File: src/rtl/alu_seq_pkg.sv
// Shared definitions for the sequential ALU: opcodes, flag bit positions,
// the iterative-datapath mode encoding and the control FSM state type.
// Latency: n/a (definitions only). Backpressure: n/a.
package alu_seq_pkg;

  // ALUControl opcodes
  localparam logic [2:0] OP_ADD  = 3'b000;
  localparam logic [2:0] OP_SUB  = 3'b001;
  localparam logic [2:0] OP_AND  = 3'b010;
  localparam logic [2:0] OP_ORR  = 3'b011;
  localparam logic [2:0] OP_UMUL = 3'b100;
  localparam logic [2:0] OP_UDIV = 3'b101;
  localparam logic [2:0] OP_EOR  = 3'b110;
  localparam logic [2:0] OP_MOV  = 3'b111;

  // Bit positions inside ALUFlags = {N,Z,C,V}
  localparam int FLAG_N = 3;
  localparam int FLAG_Z = 2;
  localparam int FLAG_C = 1;
  localparam int FLAG_V = 0;

  // Iterative datapath mode
  localparam logic MODE_MUL = 1'b0;
  localparam logic MODE_DIV = 1'b1;

  typedef enum logic [1:0] {
    IDLE = 2'd0,
    ITER = 2'd1,
    FIN  = 2'd2
  } state_t;

endpackage

File: src/rtl/alu_muldiv.sv
// Shared iterative shift-register datapath: shift-add multiply or restoring divide.
// Latency: one step per cycle while run=1; WIDTH steps per operation; *_nxt are the post-step values.
// Backpressure: none; the controlling FSM decides when to load and step.
//
// Ports: clk, reset (async, active-high), load (capture a/b, clear accumulator
// and counter), run (perform one step), mode (MODE_MUL/MODE_DIV), a, b,
// acc_nxt/sh_nxt (accumulator and shift register after the current step),
// last (the current step is the final one).
// Divide stepping is only built when ALU_SEQ_DIV_EN is defined.
module alu_muldiv
  import alu_seq_pkg::*;
#(
  parameter int WIDTH = 32
) (
  input  logic             clk,
  input  logic             reset,
  input  logic             load,
  input  logic             run,
  input  logic             mode,
  input  logic [WIDTH-1:0] a,
  input  logic [WIDTH-1:0] b,
  output logic [WIDTH-1:0] acc_nxt,
  output logic [WIDTH-1:0] sh_nxt,
  output logic             last
);

  // One extra bit so the counter can reach WIDTH without wrapping.
  localparam int CW = $clog2(WIDTH) + 1;

  // acc: product high half / partial remainder
  // sh : multiplier being consumed into product low half / dividend becoming quotient
  logic [WIDTH-1:0] acc;
  logic [WIDTH-1:0] sh;
  logic [WIDTH-1:0] opnd;
  logic [CW-1:0]    cnt;

  logic [WIDTH:0]   mul_sum;
`ifdef ALU_SEQ_DIV_EN
  logic [WIDTH:0]   div_rem;
  logic [WIDTH-1:0] div_diff;
  logic             div_ge;
`endif

  always_ff @(posedge clk or posedge reset) begin
    if (reset) begin
      acc  <= '0;
      sh   <= '0;
      opnd <= '0;
      cnt  <= '0;
    end else if (load) begin
      acc  <= '0;
      sh   <= a;
      opnd <= b;
      cnt  <= '0;
    end else if (run) begin
      acc  <= acc_nxt;
      sh   <= sh_nxt;
      cnt  <= cnt + CW'(1);
    end
  end

  assign last = (cnt == CW'(WIDTH - 1));

  always_comb begin
    // Multiply: conditionally add multiplicand, then shift {acc,sh} right by one,
    // the carry-out landing in the top of acc.
    mul_sum = {1'b0, acc} + (sh[0] ? {1'b0, opnd} : '0);
    acc_nxt = mul_sum[WIDTH:1];
    sh_nxt  = {mul_sum[0], sh[WIDTH-1:1]};
`ifdef ALU_SEQ_DIV_EN
    // Divide: bring the next dividend bit into the remainder, subtract the
    // divisor when it fits and shift the resulting quotient bit into sh.
    // When div_ge holds the true difference is below opnd, so the low WIDTH
    // bits of the subtraction are exact.
    div_rem  = {acc, sh[WIDTH-1]};
    div_ge   = (div_rem >= {1'b0, opnd});
    div_diff = div_rem[WIDTH-1:0] - opnd;
    if (mode == MODE_DIV) begin
      acc_nxt = div_ge ? div_diff : div_rem[WIDTH-1:0];
      sh_nxt  = {sh[WIDTH-2:0], div_ge};
    end
`else
    if (mode == MODE_DIV) begin
      acc_nxt = acc;
      sh_nxt  = sh;
    end
`endif
  end

endmodule

File: src/rtl/alu_seq.sv
// Sequential ALU: single-cycle ADD/SUB/AND/ORR/EOR/MOV plus iterative UMUL/UDIV.
// Latency: 1 cycle for single-cycle ops (back-to-back accepted), WIDTH+1 for iterative ops.
// Backpressure: busy=1 during iteration; start is ignored while busy (no queueing).
//
// Ports: clk, reset (async, active-high), start, a, b, ALUControl (opcode),
// busy, done (one-cycle pulse), Result, Auxiliar (product high / remainder),
// ALUFlags {N,Z,C,V}.
// Define ALU_SEQ_DIV_EN to build the divider; otherwise opcode 101 is a
// single-cycle op returning zero.
module alu_seq
  import alu_seq_pkg::*;
#(
  parameter int WIDTH = 32
) (
  input  logic             clk,
  input  logic             reset,
  input  logic             start,
  input  logic [WIDTH-1:0] a,
  input  logic [WIDTH-1:0] b,
  input  logic [2:0]       ALUControl,
  output logic             busy,
  output logic             done,
  output logic [WIDTH-1:0] Result,
  output logic [WIDTH-1:0] Auxiliar,
  output logic [3:0]       ALUFlags
);

  state_t state, state_nxt;

  logic             div_iter;
  logic             iter_op;
  logic             load;
  logic             run;
  logic             sc_load;
  logic             fin_load;
  logic             mode_q;

  logic             is_sub;
  logic [WIDTH-1:0] b_op;
  logic [WIDTH:0]   add_sum;
  logic [WIDTH-1:0] sc_res;
  logic [WIDTH-1:0] sc_aux;
  logic             sc_c;
  logic             sc_v;
  logic [3:0]       sc_flags;
  logic [3:0]       it_flags;

  logic [WIDTH-1:0] acc_nxt;
  logic [WIDTH-1:0] sh_nxt;
  logic             last;

  // A zero divisor never iterates; it is answered by the single-cycle path.
`ifdef ALU_SEQ_DIV_EN
  assign div_iter = (ALUControl == OP_UDIV) && (b != '0);
`else
  assign div_iter = 1'b0;
`endif
  assign iter_op = (ALUControl == OP_UMUL) || div_iter;

  alu_muldiv #(.WIDTH(WIDTH)) u_muldiv (
    .clk     (clk),
    .reset   (reset),
    .load    (load),
    .run     (run),
    .mode    (mode_q),
    .a       (a),
    .b       (b),
    .acc_nxt (acc_nxt),
    .sh_nxt  (sh_nxt),
    .last    (last)
  );

  // FSM state register
  always_ff @(posedge clk or posedge reset) begin
    if (reset) state <= IDLE;
    else       state <= state_nxt;
  end

  // FSM next state and control strobes. FIN behaves like IDLE for accepting
  // a new start, so a new operation can issue in the completion cycle.
  always_comb begin
    state_nxt = state;
    load      = 1'b0;
    run       = 1'b0;
    sc_load   = 1'b0;
    case (state)
      IDLE, FIN: begin
        state_nxt = IDLE;
        if (start) begin
          if (iter_op) begin
            state_nxt = ITER;
            load      = 1'b1;
          end else begin
            sc_load   = 1'b1;
          end
        end
      end
      ITER: begin
        run = 1'b1;
        if (last) state_nxt = FIN;
      end
      default: state_nxt = IDLE;
    endcase
  end

  assign busy     = (state == ITER);
  assign fin_load = run && last;

  // Single-cycle results; SUB is a + ~b + 1 so C means "no borrow".
  always_comb begin
    is_sub  = (ALUControl == OP_SUB);
    b_op    = is_sub ? ~b : b;
    add_sum = {1'b0, a} + {1'b0, b_op} + {{WIDTH{1'b0}}, is_sub};
    sc_res  = '0;
    sc_aux  = '0;
    sc_c    = 1'b0;
    sc_v    = 1'b0;
    case (ALUControl)
      OP_ADD, OP_SUB: begin
        sc_res = add_sum[WIDTH-1:0];
        sc_c   = add_sum[WIDTH];
        sc_v   = (a[WIDTH-1] == b_op[WIDTH-1]) && (add_sum[WIDTH-1] != a[WIDTH-1]);
      end
      OP_AND: sc_res = a & b;
      OP_ORR: sc_res = a | b;
      OP_EOR: sc_res = a ^ b;
      OP_MOV: sc_res = b;
`ifdef ALU_SEQ_DIV_EN
      // Only reached with b == 0 (non-zero divisors iterate).
      OP_UDIV: begin
        sc_res = '1;
        sc_aux = a;
        sc_v   = 1'b1;
      end
`endif
      default: ;
    endcase
    sc_flags         = '0;
    sc_flags[FLAG_N] = sc_res[WIDTH-1];
    sc_flags[FLAG_Z] = (sc_res == '0);
    sc_flags[FLAG_C] = sc_c;
    sc_flags[FLAG_V] = sc_v;
  end

  // Iterative flags from the final-step values; multiply reports on the whole
  // 2*WIDTH product, divide on the quotient.
  always_comb begin
    it_flags = '0;
    if (mode_q == MODE_MUL) begin
      it_flags[FLAG_N] = acc_nxt[WIDTH-1];
      it_flags[FLAG_Z] = ({acc_nxt, sh_nxt} == '0);
    end else begin
      it_flags[FLAG_N] = sh_nxt[WIDTH-1];
      it_flags[FLAG_Z] = (sh_nxt == '0);
    end
  end

  // Output registers hold until the next accepted operation completes.
  always_ff @(posedge clk or posedge reset) begin
    if (reset) begin
      done     <= 1'b0;
      mode_q   <= MODE_MUL;
      Result   <= '0;
      Auxiliar <= '0;
      ALUFlags <= '0;
    end else begin
      done <= sc_load || fin_load;
      if (load) mode_q <= (ALUControl == OP_UDIV) ? MODE_DIV : MODE_MUL;
      if (sc_load) begin
        Result   <= sc_res;
        Auxiliar <= sc_aux;
        ALUFlags <= sc_flags;
      end else if (fin_load) begin
        Result   <= sh_nxt;
        Auxiliar <= acc_nxt;
        ALUFlags <= it_flags;
      end
    end
  end

endmodule
File: config.mk
export PLATFORM = ihp-sg13g2
export DESIGN_NAME = alu_seq
export DESIGN_NICKNAME = d
export VERILOG_FILES = /design/src/rtl/alu_seq_pkg.sv /design/src/rtl/alu_muldiv.sv /design/src/rtl/alu_seq.sv
export SDC_FILE = /design/constraint.sdc
export NUM_CORES = 1
export LEC_CHECK = 0
export ABC_AREA = 1
export CAP_MARGIN = 20
export CORE_MARGIN = 35
export CORE_UTILIZATION = 35
export CTS_CLUSTER_SIZE = 8
export DETAILED_ROUTE_END_ITERATION = 10
export DONT_BUFFER_PORTS = 1
export GPL_TIMING_DRIVEN = 1
export SYNTH_ARGS = -nofsm -noshare
export SYNTH_HDL_FRONTEND = slang
export SYNTH_SLANG_ARGS = --single-unit
File: constraint.sdc
create_clock -name clk -period 4.1 [get_ports clk]
set_input_delay 0.615 -clock clk [delete_from_list [all_inputs] [get_ports clk]]
set_output_delay 0.615 -clock clk [all_outputs]
set_load 0.05 [all_outputs]
== Word-level counts from Yosys, hierarchy flattened ==
Index checks and enable logic that the tools add are counted.

* Register bits: 174
* Word-level logic and storage cells: 75

* Add/sub/neg operators: 4
* Equality and inequality tests: 13
* Mux-type cells: 32
* Bitwise gates (word level): 4
* Reduce and logical (&&, ||, !) cells: 12

{| class="wikitable"
|+ Operators by type and width
! kind !! number
|-
| $mux W32 || 12
|-
| $pmux W32 S5 || 1
|-
| $logic_not A32 Y1 || 2
|-
| $logic_not A64 Y1 || 1
|-
| $add A32 B32 Y33 || 1
|-
| $add A32 B33 Y33 || 1
|-
| $add A33 B1 Y33 || 1
|-
| $and A32 B32 Y32 || 1
|-
| $not A32 Y32 || 1
|-
| $or A32 B32 Y32 || 1
|-
| $xor A32 B32 Y32 || 1
|-
| $eq A3 B3 Y1 const B || 4
|-
| $mux W1 || 12
|-
| $mux W6 || 2
|-
| $mux W4 || 2
|-
| $add A6 B1 Y6 const B || 1
|-
| $eq A3 B2 Y1 const B || 2
|-
| $eq A6 B5 Y1 const B || 1
|-
| $mux W2 || 2
|-
| $pmux W2 S2 || 1
|-
| $reduce_bool A2 Y1 || 2
|-
| $reduce_or A2 Y1 || 2
|-
| $eq A3 B1 Y1 const B || 1
|-
| $logic_not A3 Y1 || 1
|-
| 8 further kinds || 9
|}

== Longest topological paths before layout ==
Gate-level depths: netlist of run 1.

* Depth after elaboration: 8
* Depth in mapped cells: 45
* Mapped depth without buffers: 44

== By module ==
From an unflattened synthesis of run 1, not the netlist that was laid out.

* Cells, all modules: 1864
* Area, all modules: 22761.5 um^2

{| class="wikitable"
|+ By module, submodules not included
! module !! instances !! cells an instance !! area an instance (um^2) !! sequential area each (um^2)
|-
| alu_muldiv || 1 || 896 || 11690.8 || 4996.9
|-
| alu_seq || 1 || 968 || 11070.7 || 3527.2
|}

== Least setup slack after synthesis of run 1 ==
No wires, ideal clock.

* Path type: input -> register
* Start point: in ALUControl[1]
* End point: reg ALUFlags[2]
* Library setup time: 118 ps
* Arrival: 3437 ps
* Setup slack: 545 ps
* Stages on the path: 42
* Path through: nor2_2 buf_8 nand2_2 o21ai_1 a21oi_2 nand2_2 nand3_1 nand2_2 nand2_2 nand2_2 nand3_1 nand2_2 nand3_1 nand2_2 nand3_1 nand2_2 nand3_1 nand2_2 [... 6 more ...] nand3_1 nand2_2 nand3_1 nand2_2 nand3_1 nand2_1 nand3_1 nand2_1 o21ai_1 nor2_1 nand2_1 nor2_2 nand2_1 nor2_2 nand2_2 nand2_2 nand2_2 nand2_2

* Cells in the longest elaborated chain, start to end: 7
* Elaborated cells on any way between the ends: 18
* Classes of those cells: add/sub (2); eq/ne (6); mux (6); reduce/logical (4)

{| class="wikitable"
|+ RTL lines
! item !! RTL line !! source
|-
| start: declaration || alu_seq.sv:20 || <nowiki>input logic [2:0] ALUControl,</nowiki>
|-
| $eq A3 B1 Y1 || alu_seq.sv:111, alu_seq.sv:118 ||
|-
| $mux W32 || alu_seq.sv:112 || <nowiki>b_op = is_sub ? ~b : b;</nowiki>
|-
| $add A32 B32 Y33 || alu_seq.sv:113 || <nowiki>add_sum = {1'b0, a} + {1'b0, b_op} + {{WIDTH{1'b0}}, is_sub};</nowiki>
|-
| $add A33 B1 Y33 || alu_seq.sv:113 ||
|-
| $pmux W32 S5 || alu_seq.sv:118 || <nowiki>case (ALUControl)</nowiki>
|-
| $logic_not A32 Y1 || alu_seq.sv:140 || <nowiki>sc_flags[FLAG_Z] = (sc_res == '0);</nowiki>
|-
| $mux W4 || alu_seq.sv:169 || <nowiki>if (sc_load) begin</nowiki>
|-
| end signal: assignment || alu_seq.sv:172 || <nowiki>ALUFlags <= sc_flags;</nowiki>
|-
| end signal: assignment || alu_seq.sv:176 || <nowiki>ALUFlags <= it_flags;</nowiki>
|-
| end: declaration || alu_seq.sv:25 || <nowiki>output logic [3:0] ALUFlags</nowiki>
|}

Parallel ways exist; a longest one is shown, timed or not.
A chain may end at the register's enable or synchronous reset.

== Worst setup path in the final report of run 1 ==
* Start point: reg u_muldiv.sh[0]
* End point: reg ALUFlags[2]

* Cells in the longest elaborated chain, start to end: 7
* Elaborated cells on any way between the ends: 9
* Classes of those cells: add/sub (1); mux (6); reduce/logical (2)

{| class="wikitable"
|+ RTL lines
! item !! RTL line !! source
|-
| start: declaration || alu_muldiv.sv:33 || <nowiki>logic [WIDTH-1:0] sh;</nowiki>
|-
| start signal: assignment || alu_muldiv.sv:57 || <nowiki>sh <= sh_nxt;</nowiki>
|-
| $mux W32 || alu_muldiv.sv:67 || <nowiki>mul_sum = {1'b0, acc} + (sh[0] ? {1'b0, opnd} : '0);</nowiki>
|-
| $add A32 B33 Y33 || alu_muldiv.sv:67 ||
|-
| $mux W32 || alu_muldiv.sv:83 || <nowiki>if (mode == MODE_DIV) begin</nowiki>
|-
| $logic_not A64 Y1 or $logic_not A32 Y1 (tied branches) || alu_seq.sv:151, alu_seq.sv:154 ||
|-
| $mux W2 * || alu_seq.sv:149 || <nowiki>if (mode_q == MODE_MUL) begin</nowiki>
|-
| $mux W4 * || alu_seq.sv:173 || <nowiki>end else if (fin_load) begin</nowiki>
|-
| $mux W4 * || alu_seq.sv:169 ||
|}

Every way passes the cells marked *; elsewhere a longest branch is shown, timed or not. The select of a mux whose other input is x is not followed.

==> results of run 1 <==
==> cell type report <==
type,count,area (um2),area share
Multi-Input combinational cell,1304,11500,0.485
Clock buffer,49,1500,0.0633
Clock inverter,14,76.2,0.00321
Inverter,204,1130,0.0474
Sequential cell,174,8530,0.359
Timing Repair Buffer,137,998,0.0420
==> routing by layer <==
layer	global-route usage	wire length [um]
Metal2	0.169	28700
Metal3	0.128	27700
Metal4	0.00106	2000
Metal5	0	0
==> cells in the mapped netlist (all sizes together) (2+ instances only) <==
cell    number  share of area
a22oi       61          0.030
xnor2       39          0.026
buf         77          0.035
dfrbpq     174           0.39
a21o         6         0.0035
nor2       147          0.049
inv        204          0.051
nand3b       6         0.0035
nand2      456           0.16
nand2b      36          0.015
nor3        49          0.021
nand3      109          0.045
o21ai      190          0.079
nor2b       51          0.021
xor2         3         0.0020
a21oi      106          0.045
nor4        12         0.0060
or2          2        0.00083
and2         6         0.0025
mux2        19          0.016
nand4        3         0.0015
or4          2         0.0013
==> through the flow <==
stage	hold WS (ns)	utilization
2_1_floorplan	0.268	-
3_3_place_gp	0.278	0.360
3_5_place_dp	0.287	0.360
4_1_cts	0.296	0.386
5_1_grt	0.312	0.387
6_report	0.290	0.387
==> report_power, final <==
part	total, mW	switching [mW]	internal [mW]
registers	3.89	0.630	3.26
logic	2.50	1.63	0.866
clock network	1.76	0.585	1.17
==> final timing paths <==
| check | start | end | slack, ns | cells after the start |
|---|---|---|---|---|
| setup / recovery | u_muldiv.sh[0] | ALUFlags[2] | 0.37 | 40 |
| hold / removal | u_muldiv.acc[14] | u_muldiv.acc[14] | 0.29 | 2 |
| hold reg to reg | u_muldiv.acc[14] | u_muldiv.acc[14] | 0.29 | 2 |
| max in group asynchronous | reset | u_muldiv.sh[5] | 2.52 | 5 |
| setup reg to reg | u_muldiv.sh[0] | ALUFlags[2] | 0.37 | 40 |
| min in group asynchronous | reset | u_muldiv.acc[6] | 0.72 | 2 |
==> flip-flops by register name, indices dropped and copies added (netlist names) <==
signal,count
u_muldiv.acc,32
ALUFlags,4
Result,32
Auxiliar,32
done,1
mode_q,1
u_muldiv.opnd,32
u_muldiv.sh,32
u_muldiv.cnt,6
state,2
==> what timing repair did <==
| item | 4_1_cts | 5_1_grt |
|---|---|---|
| hold endpoints to repair | 0 | 0 |
| setup endpoints to repair | 0 | 3 |
| setup buffers | 0 | 4 |
| resized for setup | 0 | 3 |
==> cell families (layout without fill, tap and decap cells) <==
| family | after synthesis | count (layout) | synth area share |
|---|---|---|---|
| AOI/OAI and AO/OA | 364 | 364 | 0.158 |
| xor gates and xnor gates | 42 | 42 | 0.0278 |
| buffers and inverters | 281 | 404 | 0.0862 |
| DFF | 174 | 174 | 0.389 |
| muxes | 19 | 19 | 0.0157 |
| and+or+nand+nor | 879 | 879 | 0.324 |
==> worst min-delay path, delay by kind of cell, from the launching register on <==
family,cells,cell delay (ns)
AND/OR/NAND/NOR,1,0.04
flip-flops,1,0.18
AO/OA/AOI/OAI,1,0.04
==> impl_metrics.ini, run 1 <==
[finish]
design_area_um2 = 23800
final_common_cell = nand2_1
final_nets = 1940
areaGrowthSynthToFinish_pct = 8.30
fill_cells = 4045
layout_common_cells = 420 x nand2_1, 215 x inv_1, 190 x o21ai_1, 173 x dfrbpq_1, 142 x nor2_1
stdcell_count = 1882
drive_above_1_share = 0.0547
diodes = 0

[detailed_routing]
drt_iter0_drc = 784
remaining_drc_errors = 0
ant_nets = 0
drt-total-wl_mm = 58.4
vias = 12000
routedWlPerCell_um = 31.0
via_per_inst = 6.40
drt_pass1_iterations = 4

[synthesis]
ys_seq_area_frac = 0.389
synth_fp_nets = 1829
synth_cells = 1759
avgSynthCellArea_um2 = 12.5
postSynthRegisterBits = 174
syn_area_um2 = 21900
synth_ff_type = dfrbpq_1
yosysWarnings = 1
ys_types = 33

[floorplanning]
num_io_pins = 140
die_area_um2 = 103000
die_w_um = 320
coreArea_um2 = 61400
num_rows = 65
start_util = 0.357
num_tap_cells = 0
die_h_um = 320

[sta]
layout_setup_ws_ns = 0.370
finalSetupViolCount = 0
drv_slew = 0
maxSlewHeadroom = 0.708
rsz0062_at_grt = no
fin_crit_ns = 3.73
tightest_slew_ns = 0.732
finalHoldViolCount = 0
fin_crit_sh = 0.910
finalClockSkew_ns = 0.00997
drv_fanout = 1
clock.fmax_ghz = 0.268
fin_tns_setup_ns = 0

[critical_path]
cp.buffers_inverters = 1
crit_arrival_ns = 3.98
path_delay_family = simple AND/OR/NAND/NOR gates
critPathMaxFanout = 8
cp_common_cell = nand2_1
cpPeakStageDelay_ns = 0.23
crit_slowest_cell = dfrbpq_2
critPathKind = reg2reg
cp-start-kind = flip-flop
crit_required_ns = 4.35
cp-end-kind = flip-flop

[power]
total_power_mw = 8.14
vdd_drop_max_mv = 6.44
powerDensity_nw_per_um2 = 343
power_leakage_nw = 2440

[placement]
gp_congestion = 0.522
dp.cells = 1815
placed_area_um2 = 22100
port_buffers = 0
dp_slack_ns = 0.0946
place_hpwl_mm = 48.1

[grt]
overflow = 0
grt_first_pass_wirelength_mm = 86.5
antenna_found_initial = 0
grt_pass1_vias = 11800
grt_usage = 0.0735
grt_max_degree = 17

[cts]
insertion_delay_ns = 0.38
clk_pin_slew_worst_paths_ns = 0.03
cts_tree = built
hold_buffers = 0
htreeDepth = 5
clk_path_buf_depth = 3
numCtsBuffers = 49
cts_root_buf = buf_8
clkSinkCount = 174

[outcome]
violations = fanout limit
outcome = finished with violations

[hold_path]
hp-class = reg2reg

[job]
max_cap_viol_count = 0
Power figures use the tool's default switching activity.
==> run 2, diff against run 1 <==
CTS_BUF_LIST = sg13g2_buf_4 sg13g2_buf_8   (was not set)
==> impl_metrics.ini, run 2 (same netlist as run 1, synthesis figures left out) <==
[outcome]
outcome = finished with violations
violations = fanout limit

[sta]
maxSlewHeadroom = 0.720
finalHoldViolCount = 0
layout_setup_ws_ns = 0.390
drv_slew = 0
fin_crit_sh = 0.905
clock.fmax_ghz = 0.270
finalSetupViolCount = 0
rsz0062_at_grt = no
fin_tns_setup_ns = 0
fin_crit_ns = 3.71
tightest_slew_ns = 0.701
drv_fanout = 1
finalClockSkew_ns = 0.00982

[grt]
overflow = 0
grt_first_pass_wirelength_mm = 86.3
grt_max_degree = 17
antenna_found_initial = 0
grt_usage = 0.0733
grt_pass1_vias = 11800

[detailed_routing]
drt-total-wl_mm = 58.4
remaining_drc_errors = 0
vias = 12100
ant_nets = 0
routedWlPerCell_um = 31.0
via_per_inst = 6.41
drt_iter0_drc = 779
drt_pass1_iterations = 5

[hold_path]
hp-class = reg2reg
hold_depth = 2

[finish]
drive_above_1_share = 0.0552
layout_common_cells = 420 x nand2_1, 215 x inv_1, 190 x o21ai_1, 173 x dfrbpq_1, 142 x nor2_1
final_common_cell = nand2_1
final_nets = 1942
areaGrowthSynthToFinish_pct = 6.78
diodes = 0

[critical_path]
cp-start-kind = input port
cp_common_cell = nand2_2
rr_worst_depth = 40
critPathMaxFanout = 4
crit_slowest_cell = o21ai_1
crit_arrival_ns = 3.90
critPathKind = in2reg
crit_required_ns = 4.29
cpPeakStageDelay_ns = 0.18
cp-end-kind = flip-flop

[floorplanning]
num_rows = 65
die_area_um2 = 103000
coreArea_um2 = 61400
die_h_um = 320
num_tap_cells = 0
num_io_pins = 140
start_util = 0.357
die_w_um = 320

[job]
max_cap_viol_count = 0

[cts]
numCtsBuffers = 49
cts_tree = built
insertion_delay_ns = 0.31
clkSinkCount = 174
htreeDepth = 5
cts_root_buf = buf_8
clk_pin_slew_worst_paths_ns = 0.03
clk_path_buf_depth = 3

[placement]
port_buffers = 0
dp_slack_ns = 0.0946
place_hpwl_mm = 48.1
gp_congestion = 0.522

[power]
powerDensity_nw_per_um2 = 334
power_leakage_nw = 2450
vdd_drop_max_mv = 13.6
==> run 2: cell count changes in the layout (fill, tap and decap cells not counted), sizes merged <==
cell	before	now
buf	186	188
==> run 2: worst paths after layout <==
check	start	to	slack (ns)
setup / recovery	ALUControl[1]	ALUFlags[2]	0.39
hold / removal	u_muldiv.acc[14]	u_muldiv.acc[14]	0.29
setup reg to reg	u_muldiv.sh[0]	ALUFlags[2]	0.41
hold reg to reg	u_muldiv.acc[14]	u_muldiv.acc[14]	0.29
max in group asynchronous	reset	u_muldiv.sh[5]	2.46
min in group asynchronous	reset	u_muldiv.acc[6]	0.79
==> run 2: routing by layer <==
metal / routed length, um / share of wire / track usage / vias to the layer above
Metal1: - / - / - / 6108
Metal2: 28100 / 0.48 / 0.168 / 5607
Metal3: 27800 / 0.48 / 0.128 / 360
Metal4: 2430 / 0.042 / 0.00123 / 4
Metal5: 20 / 0.00034 / 0 / -
==> run 2: stage by stage <==
step / area, um2 / cells / util / power [mW] / hold WS (ns)
after floorplan: 21900 / 1759 / - / 5.70 / 0.268
after global placement: 22100 / 1815 / 0.360 / 6.33 / 0.278
after detailed placement: 22100 / 1815 / 0.360 / 6.38 / 0.287
after CTS: 23400 / 1878 / 0.380 / 7.81 / 0.296
after global routing: 23400 / 1884 / 0.381 / 8.28 / 0.315
final: 23400 / 1884 / 0.381 / 7.81 / 0.290
==> run 2: where the power goes <==
group | total [mW] | internal, mW | switching [mW]
Sequential | 3.89 | 3.26 | 0.631
Combinational | 2.49 | 0.867 | 1.63
Clock | 1.43 | 0.886 | 0.537
==> run 2: area by class of cell <==
type / instances / area [um2]
Fill cell: 4081 / 38000
Multi-Input combinational cell: 1304 / 11500
Sequential cell: 174 / 8530
Clock buffer: 49 / 1160
Inverter: 204 / 1130
Timing Repair Buffer: 139 / 1010
Clock inverter: 14 / 76.2
==> run 2: critical path, delay by kind of cell <==
family | cells | cell delay (ns)
and+or+nand+nor | 38 | 2.86
AOI/OAI and AO/OA | 3 | 0.39
==> run 2: what timing repair did <==
item                       in CTS  in global routing
setup endpoints to repair       0                  3
gates resized for setup         0                  4
setup buffers                   0                  6
hold buffers                    0                  0
hold endpoints to repair        0                  0
